## src/rtl/bus_arbiter.sv

```systemverilog
// bus_arbiter: shares one slave bus between the instruction-fetch (imem) and
// data (dmem) masters. One transaction at a time: IDLE -> arbitrate + decode,
// BUSY -> drive the selected slave until ready or timeout, RESP -> one-cycle
// ready pulse to the granted master. Every output comes straight from a flop.
//
// Ports:
//   clock, reset            system clock, asynchronous active-high reset
//   imem_*                  fetch master: valid/addr in, ready/rdata/error out
//   dmem_*                  data master: valid/addr/wdata/wstrb in, ready/rdata/error out
//   slave_addr/wdata/wstrb  latched request, shared by all slaves
//   slave_instr             1 while serving a fetch
//   <slave>_valid/ready/rdata  per-slave handshake for bram, print, clint, clic
module bus_arbiter #(
  parameter logic [31:0] bram_base_addr  = 32'h0000000,
  parameter logic [31:0] bram_top_addr   = 32'h0100000,
  parameter logic [31:0] print_base_addr = 32'h1000000,
  parameter logic [31:0] print_top_addr  = 32'h1000004,
  parameter logic [31:0] clint_base_addr = 32'h2000000,
  parameter logic [31:0] clint_top_addr  = 32'h200C000,
  parameter logic [31:0] clic_base_addr  = 32'h3000000,
  parameter logic [31:0] clic_top_addr   = 32'h3005000,
  parameter logic [15:0] timeout_cycles  = 16'd1023
) (
  input  logic        clock,
  input  logic        reset,
  input  logic        imem_valid,
  input  logic [31:0] imem_addr,
  output logic        imem_ready,
  output logic [31:0] imem_rdata,
  output logic        imem_error,
  input  logic        dmem_valid,
  input  logic [31:0] dmem_addr,
  input  logic [31:0] dmem_wdata,
  input  logic [3:0]  dmem_wstrb,
  output logic        dmem_ready,
  output logic [31:0] dmem_rdata,
  output logic        dmem_error,
  output logic [31:0] slave_addr,
  output logic [31:0] slave_wdata,
  output logic [3:0]  slave_wstrb,
  output logic        slave_instr,
  output logic        bram_valid,
  output logic        print_valid,
  output logic        clint_valid,
  output logic        clic_valid,
  input  logic        bram_ready,
  input  logic        print_ready,
  input  logic        clint_ready,
  input  logic        clic_ready,
  input  logic [31:0] bram_rdata,
  input  logic [31:0] print_rdata,
  input  logic [31:0] clint_rdata,
  input  logic [31:0] clic_rdata
);

  typedef enum logic [1:0] {IDLE, BUSY, RESP} state_t;

  state_t      state_q, state_d;
  logic        last_instr_q, last_instr_d;  // 1 = last grant went to fetch
  logic        instr_q, instr_d;
  logic [31:0] addr_q, addr_d, wdata_q, wdata_d, rdata_q, rdata_d;
  logic [3:0]  wstrb_q, wstrb_d;
  logic [3:0]  sel_q, sel_d;                // {clic, clint, print, bram}
  logic [15:0] cnt_q, cnt_d;
  logic        irdy_q, irdy_d, ierr_q, ierr_d, drdy_q, drdy_d, derr_q, derr_d;

  logic        pick_data;
  logic [31:0] req_addr;
  logic [3:0]  hit, hit_1h, slv_rdy;
  logic        sel_rdy;
  logic [31:0] sel_rdata;

  // Tie goes to whichever master did not win last time.
  assign pick_data = dmem_valid & (~imem_valid | last_instr_q);
  assign req_addr  = pick_data ? dmem_addr : imem_addr;

  assign hit[0] = (req_addr >= bram_base_addr)  && (req_addr < bram_top_addr);
  assign hit[1] = (req_addr >= print_base_addr) && (req_addr < print_top_addr);
  assign hit[2] = (req_addr >= clint_base_addr) && (req_addr < clint_top_addr);
  assign hit[3] = (req_addr >= clic_base_addr)  && (req_addr < clic_top_addr);
  // Regions should not overlap; if misconfigured, lowest index wins so the
  // select stays one-hot.
  assign hit_1h = hit[0] ? 4'b0001 : hit[1] ? 4'b0010 :
                  hit[2] ? 4'b0100 : hit[3] ? 4'b1000 : 4'b0000;

  assign slv_rdy   = {clic_ready, clint_ready, print_ready, bram_ready};
  assign sel_rdy   = |(sel_q & slv_rdy);
  assign sel_rdata = ({32{sel_q[0]}} & bram_rdata)  | ({32{sel_q[1]}} & print_rdata) |
                     ({32{sel_q[2]}} & clint_rdata) | ({32{sel_q[3]}} & clic_rdata);

  always_comb begin
    state_d      = state_q;
    last_instr_d = last_instr_q;
    instr_d      = instr_q;
    addr_d       = addr_q;
    wdata_d      = wdata_q;
    wstrb_d      = wstrb_q;
    sel_d        = sel_q;
    cnt_d        = cnt_q;
    rdata_d      = rdata_q;
    irdy_d       = 1'b0;
    ierr_d       = 1'b0;
    drdy_d       = 1'b0;
    derr_d       = 1'b0;
    case (state_q)
      IDLE: begin
        if (imem_valid || dmem_valid) begin
          instr_d      = ~pick_data;
          last_instr_d = ~pick_data;
          addr_d       = req_addr;
          wdata_d      = pick_data ? dmem_wdata : 32'h0;
          wstrb_d      = pick_data ? dmem_wstrb : 4'h0;
          cnt_d        = 16'd0;
          if (|hit) begin
            sel_d   = hit_1h;
            state_d = BUSY;
          end else begin
            // Unmapped: answer with an error straight away, nothing driven.
            rdata_d = 32'h0;
            irdy_d  = ~pick_data;
            ierr_d  = ~pick_data;
            drdy_d  = pick_data;
            derr_d  = pick_data;
            state_d = RESP;
          end
        end
      end
      BUSY: begin
        if (sel_rdy) begin
          rdata_d = sel_rdata;
          sel_d   = 4'b0000;
          irdy_d  = instr_q;
          drdy_d  = ~instr_q;
          state_d = RESP;
        end else if ({1'b0, cnt_q} + 17'd1 >= {1'b0, timeout_cycles}) begin
          // timeout_cycles BUSY cycles have elapsed with no ready.
          rdata_d = 32'h0;
          sel_d   = 4'b0000;
          irdy_d  = instr_q;
          ierr_d  = instr_q;
          drdy_d  = ~instr_q;
          derr_d  = ~instr_q;
          state_d = RESP;
        end else begin
          cnt_d = cnt_q + 16'd1;
        end
      end
      RESP:    state_d = IDLE;
      default: state_d = IDLE;
    endcase
  end

  always_ff @(posedge clock or posedge reset) begin
    if (reset) begin
      state_q      <= IDLE;
      last_instr_q <= 1'b1;
      instr_q      <= 1'b0;
      addr_q       <= 32'h0;
      wdata_q      <= 32'h0;
      wstrb_q      <= 4'h0;
      sel_q        <= 4'b0000;
      cnt_q        <= 16'd0;
      rdata_q      <= 32'h0;
      irdy_q       <= 1'b0;
      ierr_q       <= 1'b0;
      drdy_q       <= 1'b0;
      derr_q       <= 1'b0;
    end else begin
      state_q      <= state_d;
      last_instr_q <= last_instr_d;
      instr_q      <= instr_d;
      addr_q       <= addr_d;
      wdata_q      <= wdata_d;
      wstrb_q      <= wstrb_d;
      sel_q        <= sel_d;
      cnt_q        <= cnt_d;
      rdata_q      <= rdata_d;
      irdy_q       <= irdy_d;
      ierr_q       <= ierr_d;
      drdy_q       <= drdy_d;
      derr_q       <= derr_d;
    end
  end

  assign imem_ready  = irdy_q;
  assign imem_error  = ierr_q;
  assign imem_rdata  = rdata_q;
  assign dmem_ready  = drdy_q;
  assign dmem_error  = derr_q;
  assign dmem_rdata  = rdata_q;
  assign slave_addr  = addr_q;
  assign slave_wdata = wdata_q;
  assign slave_wstrb = wstrb_q;
  assign slave_instr = instr_q;
  assign bram_valid  = sel_q[0];
  assign print_valid = sel_q[1];
  assign clint_valid = sel_q[2];
  assign clic_valid  = sel_q[3];

endmodule

```

## config.mk

```make
export PLATFORM = ihp-sg13g2
export DESIGN_NAME = bus_arbiter
export DESIGN_NICKNAME = d
export VERILOG_FILES = /design/src/rtl/bus_arbiter.sv
export SDC_FILE = /design/constraint.sdc
export NUM_CORES = 1
export LEC_CHECK = 0
export BUFFER_PORTS_ARGS = -buffer_cell sg13g2_buf_2
export CORE_UTILIZATION = 25
export DETAILED_ROUTE_END_ITERATION = 16
export PLACE_DENSITY = 0.5
export SYNTH_ARGS = -nofsm -noshare
export SYNTH_HDL_FRONTEND = slang
export SYNTH_SLANG_ARGS = --single-unit
```

## constraint.sdc

```tcl
create_clock -name clock -period 2.6 [get_ports clock]
set_input_delay 0.26 -clock clock [delete_from_list [all_inputs] [get_ports clock]]
set_output_delay 0.26 -clock clock [all_outputs]
set_load 0.05 [all_outputs]
```

==> run_results.csv, run 1 <==
group,metric,value,unit
status,status,"complete, but fails checks",
status,violations,"max-fanout violations",
floorplanning,start_util,25.3,%
yosys,synth_most_common_cell,"dfrbpq_1",
global_routing,grt_use_total,7.40,%
clock_tree,cts_tree,"done",
worst_setup_path,timing.rr.end,"dmem_rdata[25]$_DFFE_PP0P_",
clock_tree,ctsHtreeMaxLevel,5,
timing,tightest_slew,0.452,ns
power,ir_worst_vdd,6080,uV
detailed_routing,wl_metal3,20200,um
floorplanning,ioPinCount,377,
detailed_routing,drtPass1Iterations,4,
worst_setup_path,endpoint_kind,"flip-flop",
detailed_routing,wl_per_cell,33.0,um
worst_setup_path,cp_common_cell,"buf_1",
worst_setup_path,worst_path_max_delay_cell,"nor2_1",
detailed_routing,wl,38200,um
power,p_total,0.00541,W
timing,period_needed,1.91,ns
clock_tree,cts_resized,0,
clock_tree,root_buffer,"buf_8",
worst_setup_path,worst_setup_path_start_kind,"flip-flop",
worst_setup_path,reg2reg_from,"last_instr_q$_DFFE_PP1P_",
final_layout,fin_nets,1398,
worst_setup_path,path_cells,"nand2_1 > and2_1 > buf_1 > mux2_1 > nor3_1 > nor2_1 > buf_2 > buf_1 > o21ai_1",
power,power_density,316,mW/mm2
worst_setup_path,worstSetupPathType,"reg -> reg",
detailed_routing,vias,6738,
hold_path,worstHoldPathType,"in -> reg",
global_routing,grt_remaining_overflow,0,
timing,hold_violations,0,
timing,fin_tns_setup,0,ns
worst_setup_path,cp_top_family,"simple AND/OR/NAND/NOR gates",
detailed_routing,drtIter0Drc,214,
worst_setup_path,reg2reg_depth,9,
floorplanning,die_x,257,um
worst_setup_path,crit_buf_inv,3,
floorplanning,fp.dieH,257,um
detailed_routing,drc,0,
floorplanning,core,0.0485,mm2
final_layout,layout-drive-gt1-share,37.3,%
yosys,netlist_area,0.0123,mm2
worst_setup_path,max_stage_delay,0.33,ns
yosys,syn_inst,735,
floorplanning,row_count,58,
placed_design,gp_congestion,0.586,
clock_tree,cts.sinks,128,
clock_tree,ctsHoldBuffers,0,
worst_setup_path,r2r_setup_slack,0.69,ns
detailed_routing,routed_via_density,5.81,
timing,slew-limit-headroom,82.0,%
final_layout,diodes,0,
timing,fanout_violations,1,
yosys,ys.warnings.count,1,
power,p_leak,2070,nW
hold_path,hold_path_end,"slave_wdata[14]$_DFFE_PP0P_",
clock_tree,cts-buffers-inserted,49,
global_routing,antenna_found_initial,0,
worst_setup_path,critical_path_required,2.83,ns
timing,fin_crit_sh,73.4,%
yosys,synth_top_area_share,51.1,%
flow_run,maxCapViolations,0,
floorplanning,tap-cell-count,0,
timing,fin_skew,0.00633,ns
global_routing,grt_pass1_vias,7442,
clock_tree,cts_buffer_depth,3,
worst_setup_path,worstPathArrival,2.14,ns
hold_path,worstHoldStart,"dmem_wdata[14]",
yosys,synthTopCellsByArea,"dfrbpq_1 (51%), a22oi_1 (9.2%), mux2_1 (9.2%)",
clock_tree,cts_setup_buffers,0,
final_layout,area_delta_synth_final,39.4,%
yosys,synth_common_cells,"dfrbpq_1 (128), a22oi_1 (104), buf_1 (77)",
timing,setup_violations,0,
yosys,yosysUniqueCellTypes,26,
detailed_routing,ant_nets,0,
timing,report.final.slew_viol_count,0,
yosys,yosys.area.top_type,"dfrbpq_1",
placed_design,dp_hpwl,31900,um
detailed_routing,routed-wl-metal4,234,um
global_routing,grt_max_degree,17,
yosys,syn_nets,971,
hold_path,hold_path_depth,3,
clock_tree,clk_pin_slew,0.03,ns
yosys,yosysSeqAreaShare,51.1,%
clock_tree,clk_latency,0.36,ns
global_routing,grt_pass1_wl,54700,um
timing,rsz0062_at_grt,"no",
placed_design,portBuffers,376,
timing,timing.fmax,524,MHz
detailed_routing,drt-metal2-wl,17800,um
worst_setup_path,crit_fanout,8,
yosys,synth_ff_type,"dfrbpq_1",
floorplanning,dieArea,0.0659,mm2
yosys,synth_seq_cells,128,
yosys,synth.avg_cell_area,16.7,um2
[worst reg2reg max path, stage delays in order (launching register included)]
cell and delay, ns:
dfrbpq_1 0.18, nand2_1 0.05, and2_1 0.19, buf_1 0.21, mux2_1 0.21, nor3_1 0.08
nor2_1 0.33, buf_2 0.22, buf_1 0.20, o21ai_1 0.11
[logic make-up (layout without fill, tap and decap cells)]
group                  count (synthesis)  count (layout)  synth area share (%)
buffers and inverters                134             559                  7.90
DFF                                  128             128                  51.1
AOI/OAI and AO/OA                    214             214                  17.6
and+or+nand+nor                      197             197                  14.3
muxes                                 62              62                  9.16
[state kept, by name (all words and copies together) (netlist names)]
signal / count
cnt_q: 16
sel_q: 4
dmem_rdata: 32
slave_wstrb: 4
imem_error: 1
dmem_error: 1
dmem_ready: 1
slave_wdata: 32
imem_ready: 1
slave_addr: 32
slave_instr: 1
state_q: 2
last_instr_q: 1
[cells in the final DEF (no fill, tap or decap)]
cell type and count:
nor2b_1 36, nor2_2 1, buf_2 377, nand3b_1 3, nor2_1 23, dfrbpq_1 128, mux2_1 62, nand3_1 38
o21ai_1 62, nand2b_1 3, a21o_1 9, nor3_1 5, and2_1 11, and3_1 3, nand4_1 4, nand2_2 2
inv_1 44, or2_1 1, nor4_1 15, nor4_2 3, buf_16 16, a22oi_1 104, nand2_1 49, inv_2 1
buf_1 88, a21oi_1 39, buf_8 33
[metrics by stage]
step	util, %	hold slack (ns)	instances	worst slack (ns)	area (um2)
finish	35.3	0.0698	1160	0.692	17100
global route	35.3	0.0421	1160	0.476	17100
CTS	35.3	0.0442	1160	0.638	17100
detailed placement	32.2	0.268	1111	0.465	15600
global placement	32.2	0.264	1111	0.548	15600
floorplan	-	0.255	735	1.01	12300
[worst max path at each step]
stage	from	end	cells after the start
after floorplan	reset	cnt_q[0]$_DFFE_PP0P_	1
after global placement	imem_valid	dmem_rdata[25]$_DFFE_PP0P_	10
after detailed placement	imem_valid	dmem_rdata[25]$_DFFE_PP0P_	10
after CTS	last_instr_q$_DFFE_PP1P_	dmem_rdata[25]$_DFFE_PP0P_	9
after global routing	last_instr_q$_DFFE_PP1P_	dmem_rdata[24]$_DFFE_PP0P_	9
final	last_instr_q$_DFFE_PP1P_	dmem_rdata[25]$_DFFE_PP0P_	9
[where the power goes]
| part | switching, W | internal, W |
|---|---|---|
| logic | 0.0000932 | 0.000123 |
| clock network | 0.000727 | 0.00182 |
| registers | 0 | 0.00265 |
[cell type report]
cell class	instances	area (um2)
fill	3187	31400
sequential	128	6270
multi-input combinational	473	5040
timing repair buffer	465	4060
clock buffer	49	1500
inverter	45	247
[routing by layer]
layer | vias to the layer above | global-route usage, % | part of all wire (%)
Metal5 | - | 0 | 0
Metal4 | 0 | 0 | 0.61
Metal3 | 49 | 14.0 | 53
Metal2 | 3141 | 15.6 | 46
Metal1 | 3548 | - | -
Note: power is estimated with default switching activity, not from simulation.
==> run 2, diff against run 1 <==
PLACE_DENSITY = 0.48   (was 0.5)
clock period = 1.8 ns   (was 2.6 ns; I/O delays follow)
==> run 2 against run 1 <==
The flow still finishes with violations (max-fanout violations); setup slack worse by 0.48 ns; maximum frequency is 20% higher; core utilization is 1.7 points higher; critical path type unchanged; design area is 4.7% higher; clock-buffer cell count stayed put; power is 46% higher; sequential power is 45% higher; hold slack worse by 0.042 ns; register-to-register slack worse by 0.48 ns; first-iteration DRC count is 26% higher; global-route usage is 0.24 points higher; largest cell class unchanged.
==> run_results.csv, run 2 (same netlist as run 1, synthesis figures left out) <==
group,metric,value,unit
status,status,"complete, but fails checks",
status,violations,"max-fanout violations",
detailed_routing,ant_nets,0,
floorplanning,core,0.0485,mm2
final_layout,diodes,0,
timing,hold_violations,0,
hold_path,worstHoldPathType,"in -> reg",
detailed_routing,wl_per_cell,32.6,um
clock_tree,cts-buffers-inserted,49,
worst_setup_path,reg2reg_depth,10,
clock_tree,cts_buffer_depth,3,
clock_tree,ctsHtreeMaxLevel,5,
floorplanning,ioPinCount,377,
floorplanning,die_x,257,um
timing,setup_violations,0,
clock_tree,clk_pin_slew,0.02,ns
detailed_routing,routed_via_density,5.67,
final_layout,layout-drive-gt1-share,36.4,%
timing,fin_crit_sh,88.1,%
placed_design,gp_congestion,0.596,
detailed_routing,drtIter0Drc,269,
final_layout,fin_nets,1454,
worst_setup_path,endpoint_kind,"flip-flop",
worst_setup_path,r2r_setup_slack,0.21,ns
power,ir_worst_vdd,7920,uV
power,comb_power_share,4.7,%
power,swShare,15.4,%
global_routing,grt_max_degree,17,
floorplanning,dieArea,0.0659,mm2
global_routing,grt_pass1_vias,7517,
clock_tree,cts.sinks,128,
worst_setup_path,worst_path_max_delay_cell,"dfrbpq_1",
worst_setup_path,max_stage_delay,0.25,ns
placed_design,portBuffers,376,
clock_tree,cts_resized,0,
global_routing,grt_use_total,7.64,%
clock_tree,cts_tree,"done",
global_routing,antenna_found_initial,0,
flow_run,maxCapViolations,0,
worst_setup_path,worstPathArrival,1.83,ns
timing,fanout_violations,1,
detailed_routing,drc,0,
worst_setup_path,critical_path_required,2.04,ns
floorplanning,tap-cell-count,0,
timing,period_needed,1.59,ns
final_layout,final_common_cell,"buf_2",
power,p_leak,2030,nW
floorplanning,row_count,58,
clock_tree,root_buffer,"buf_8",
power,clockPowerShare,46.9,%
floorplanning,fp.dieH,257,um
hold_path,hold_path_depth,3,
floorplanning,start_util,25.3,%
timing,timing.fmax,630,MHz
timing,slew-limit-headroom,87.4,%
placed_design,dp_hpwl,32600,um
worst_setup_path,crit_buf_inv,5,
worst_setup_path,cp_top_family,"buffers and inverters",
detailed_routing,vias,6899,
worst_setup_path,worst_setup_path_start_kind,"flip-flop",
timing,fin_tns_setup,0,ns
worst_setup_path,crit_fanout,8,
global_routing,grt_pass1_wl,56600,um
clock_tree,clk_latency,0.37,ns
clock_tree,ctsHoldBuffers,38,
power,power_density,440,mW/mm2
global_routing,grt_remaining_overflow,0,
detailed_routing,wl,39700,um
timing,timing.hold.ws,0.0275,ns
timing,tightest_slew,0.315,ns
power,p_seq_share,48.4,%
final_layout,final_cell_mix,"buf_2 (381), dfrbpq_1 (128), a22oi_1 (104)",
power,p_int,0.00668,W
timing,rsz0062_at_grt,"no",
worst_setup_path,crit_cells,10,
detailed_routing,drtPass1Iterations,4,
clock_tree,cts_setup_buffers,0,
power,p_sw,0.00122,W
final_layout,area_delta_synth_final,46.0,%
timing,fin_skew,0.00604,ns
worst_setup_path,path_cells,"a22oi_1 > nand4_1 > o21ai_1 > buf_4 > buf_8 > buf_4 > buf_1 > buf_1 > nand2_1 > o21ai_1",
worst_setup_path,worstSetupPathType,"reg -> reg",
timing,report.final.slew_viol_count,0,
final_layout,num-fill-cells,3138,
## run 2: power groups by stage
stage               sequential (W)  combinational [W]  clock [W]
global route               0.00382           0.000396    0.00391
floorplan                  0.00386          0.0000928          0
global placement           0.00386           0.000310          0
detailed placement         0.00386           0.000313          0
CTS                        0.00383           0.000366    0.00376
finish                     0.00383           0.000368    0.00370
## run 2: path summary, 6_finish.rpt
path / startpoint / end
setup / recovery: sel_q[0]$_DFFE_PP0P_ / dmem_rdata[25]$_DFFE_PP0P_
hold / removal: imem_addr[0] / slave_addr[0]$_DFFE_PP0P_
setup reg to reg: sel_q[0]$_DFFE_PP0P_ / dmem_rdata[25]$_DFFE_PP0P_
hold reg to reg: cnt_q[14]$_DFFE_PP0P_ / cnt_q[14]$_DFFE_PP0P_
max in group asynchronous: reset / slave_addr[30]$_DFFE_PP0P_
min in group asynchronous: reset / slave_wdata[18]$_DFFE_PP0P_
## run 2: cell type report
type | count | area (um2) | share of cell area [%]
Timing Repair Buffer | 521 | 4870 | 27.2
Clock buffer | 49 | 1500 | 8.39
Multi-Input combinational cell | 473 | 5040 | 28.1
Inverter | 45 | 247 | 1.38
Sequential cell | 128 | 6270 | 35.0
## run 2: through the flow
stage	cell area, um2	std cells	utilization [%]	total power, W	setup slack [ns]
2_1_floorplan	12300	735	-	0.00395	0.291
3_3_place_gp	15800	1129	32.6	0.00417	0.111
3_5_place_dp	15800	1129	32.6	0.00417	0.0502
4_1_cts	17900	1216	37.0	0.00795	0.205
5_1_grt	17900	1216	37.0	0.00813	0.0546
6_report	17900	1216	37.0	0.00790	0.214
## run 2: tightest hold or removal path, cell delays in order
cell and delay [ns]:
buf_2 0.05, a22oi_1 0.06, o21ai_1 0.04
## run 2: per-layer routing
layer	wire length, um	track usage [%]
Metal4	401	0.138
Metal2	18300	16.1
Metal5	0	0
Metal3	20900	14.4
==> run 3, diff against run 2 <==
ABC_AREA = 1   (was unset)
PLACE_DENSITY = 0.47   (was 0.48)
==> run 3 against run 2 <==
The flow finishes with violations (max-fanout violations, negative setup slack); via count is 10% higher; combinational power grew to 9.9 times the previous value; non-clock buffer count increased by 81; synthesized cell count up 25%; setup slack got worse by 0.34 ns; clock-buffer cell count stayed put; clock skew is 0.0011 ns lower; final cell count increased by 23%; sequential share of layout area decreased by 3.1 points; hold slack got worse by 0.018 ns; power increased by 58%.
==> run_results.csv, run 3 <==
group,metric,value,unit
yosys,synth_top_area_share,48.6,%
yosys,netlist_area,0.0129,mm2
worst_setup_path,path_cells,"nand2_2 > nor2_2 > nand4_1 > buf_2 > nor3_2 > nand3_1 > nor3_2 > nand3_1 > nand2_1 > nor2b_2 > nand4_1 > buf_4 > buf_2 > nand2_2 > buf_2 > nand3_1 > nand2_1",
hold_path,worstHoldPathType,"in -> reg",
worst_setup_path,cp_top_family,"simple AND/OR/NAND/NOR gates",
yosys,synth_seq_cells,128,
timing,hold_violations,0,
worst_setup_path,worst_path_max_delay_cell,"dfrbpq_1",
timing,timing.hold.ws,0.00964,ns
detailed_routing,vias,7606,
global_routing,antenna_found_initial,0,
placed_design,dp_hpwl,33900,um
detailed_routing,wl_per_cell,27.4,um
clock_tree,cts_buffer_depth,3,
timing,timing.fmax,519,MHz
worst_setup_path,crit_fanout,5,
clock_tree,cts.sinks,128,
timing,setup_violations,53,
final_layout,final_cell_mix,"buf_2 (392), o21ai_1 (174), buf_1 (150)",
detailed_routing,ant_nets,0,
yosys,ys.warnings.count,1,
power,ir_worst_vdd,11500,uV
global_routing,grt_pass1_vias,8301,
final_layout,final_common_cell,"buf_2",
flow_run,maxCapViolations,0,
detailed_routing,wl_metal3,21400,um
timing,rsz0062_at_grt,"yes",
floorplanning,fp.dieH,262,um
yosys,syn_inst,918,
detailed_routing,drt-metal2-wl,19300,um
final_layout,finalInstanceArea,0.0197,mm2
global_routing,grt_use_total,7.65,%
worst_setup_path,timing.rr.end,"cnt_q[9]$_DFFE_PP0P_",
floorplanning,core,0.0505,mm2
detailed_routing,wl,40900,um
clock_tree,cts-buffers-inserted,49,
worst_setup_path,critical_path_required,2.05,ns
power,power_density,633,mW/mm2
worst_setup_path,worstPathArrival,2.17,ns
worst_setup_path,crit_cells,17,
timing,fanout_violations,1,
yosys,yosys.area.top_type,"dfrbpq_1",
yosys,synthTopCellsByArea,"dfrbpq_1 (49%), o21ai_1 (12%), nand2_1 (8.9%)",
timing,period_needed,1.93,ns
worst_setup_path,worst_setup_path_start_kind,"flip-flop",
timing,tightest_slew,0.284,ns
global_routing,grt_max_degree,17,
yosys,synth.avg_cell_area,14.1,um2
worst_setup_path,crit_end,"cnt_q[9]$_DFFE_PP0P_",
final_layout,num-fill-cells,3290,
floorplanning,row_count,59,
timing,report.final.slew_viol_count,0,
floorplanning,dieArea,0.0688,mm2
status,status,"complete, but fails checks",
detailed_routing,drtPass1Iterations,4,
timing,slew-limit-headroom,88.7,%
status,violations,"max-fanout violations, negative setup slack",
detailed_routing,drc,0,
yosys,synth_most_common_cell,"o21ai_1",
detailed_routing,routed_via_density,5.10,
yosys,synth_ff_type,"dfrbpq_1",
power,p_leak,2060,nW
timing,fin_crit_sh,107,%
floorplanning,ioPinCount,377,
final_layout,diodes,0,
worst_setup_path,reg2reg_depth,17,
yosys,synth_common_cells,"o21ai_1 (174), nand2_1 (159), inv_1 (142)",
floorplanning,die_x,262,um
floorplanning,tap-cell-count,0,
detailed_routing,routed-wl-metal4,181,um
worst_setup_path,r2r_setup_slack,-0.13,ns
clock_tree,clk_pin_slew,0.02,ns
worst_setup_path,endpoint_kind,"flip-flop",
clock_tree,ctsHtreeMaxLevel,5,
floorplanning,start_util,25.6,%
clock_tree,root_buffer,"buf_8",
worst_setup_path,max_stage_delay,0.18,ns
global_routing,grt_pass1_wl,59800,um
worst_setup_path,crit_buf_inv,4,
yosys,yosysUniqueCellTypes,27,
clock_tree,cts_tree,"done",
final_layout,area_delta_synth_final,52.4,%
final_layout,fin_nets,1730,
detailed_routing,drtIter0Drc,326,
worst_setup_path,crit_path_start,"cnt_q[1]$_DFFE_PP0P_",
placed_design,dpl_cell_area,0.0171,mm2
yosys,syn_nets,1154,
yosys,yosysSeqAreaShare,48.6,%
placed_design,portBuffers,376,
timing,worst_slack,-0.128,ns
clock_tree,clk_latency,0.36,ns
final_layout,layout-drive-gt1-share,37.2,%
placed_design,gp_congestion,0.621,
global_routing,grt_remaining_overflow,0,
timing,fin_skew,0.00494,ns
worst_setup_path,worstSetupPathType,"reg -> reg",
worst_setup_path,reg2reg_from,"cnt_q[1]$_DFFE_PP0P_",
==> run 3: changes by cell type in the layout (fill, tap and decap cells not counted), moves of 54 or more <==
cell,before,now
o21ai_1,62,174
a22oi_1,104,2
nand2_1,49,148
inv_1,44,140
nand2_2,2,74
buf_1,96,150
==> run 3: worst min path at each step <==
stage / start / endpoint / slack [ns] / cells after the start
6_report: dmem_wdata[7] / slave_wdata[7]$_DFFE_PP0P_ / 0.01 / 3
5_1_grt: dmem_wdata[7] / slave_wdata[7]$_DFFE_PP0P_ / 0.0004 / 3
4_1_cts: dmem_wdata[7] / slave_wdata[7]$_DFFE_PP0P_ / 0.00007 / 3
3_5_place_dp: slave_wdata[13]$_DFFE_PP0P_ / slave_wdata[13]$_DFFE_PP0P_ / 0.29 / 2
3_3_place_gp: slave_wdata[1]$_DFFE_PP0P_ / slave_wdata[1]$_DFFE_PP0P_ / 0.29 / 2
2_1_floorplan: cnt_q[14]$_DFFE_PP0P_ / cnt_q[14]$_DFFE_PP0P_ / 0.27 / 2
==> run 3: through the flow <==
stage                     std cells  setup slack (ns)  total power (W)  TNS [ns]  utilization [%]
after floorplan                 918           -0.0528          0.00722     -1.53                -
after detailed placement       1389            -0.270          0.00852    -11.39             33.9
after global placement         1389            -0.227          0.00850     -8.90             33.9
after global routing           1492            -0.305           0.0130    -14.28             38.9
final                          1492            -0.128           0.0125     -5.16             38.9
after CTS                      1484            -0.130           0.0124     -5.57             38.5
==> run 3: tightest hold or removal path, stage by stage <==
cell and delay [ns]:
buf_2 0.06, nand2_1 0.05, o21ai_1 0.04
==> run 3: area by class of cell <==
class                   count  area (um2)  area share, %
repair buffers            602        5880           29.9
inverters                 142         787           4.00
clock buffers              49        1500           7.64
multi-input cells         571        5230           26.6
flip-flops and latches    128        6270           31.9
==> run 3: where the power goes <==
group	switching, W	internal [W]
sequential	0.000261	0.00483
clock	0.00108	0.00263
combinational	0.00229	0.00136
total	0.00363	0.00882
==> run 3: layer usage <==
metal / part of all wire (%) / global-route usage, %
Metal4: 0.44 / 0
Metal5: 0 / 0
Metal2: 47 / 16.2
Metal3: 52 / 14.5
==> run 3: cell families after synthesis <==
logic type	share of synthesized area [%]
xor gates and xnor gates	0.562
and+or+nand+nor	23.1
AOI/OAI and AO/OA	14.2
buffers and inverters	11.7
muxes	1.83
DFF	48.6
==> run 3: timing repair <==
action / in CTS / in global routing
resized for setup: 27 / 19
hold buffers: 37 / 0
pin swaps: 8 / 4
setup buffers: 9 / 8
setup endpoints to repair: 57 / 58
hold endpoints to repair: 35 / 0
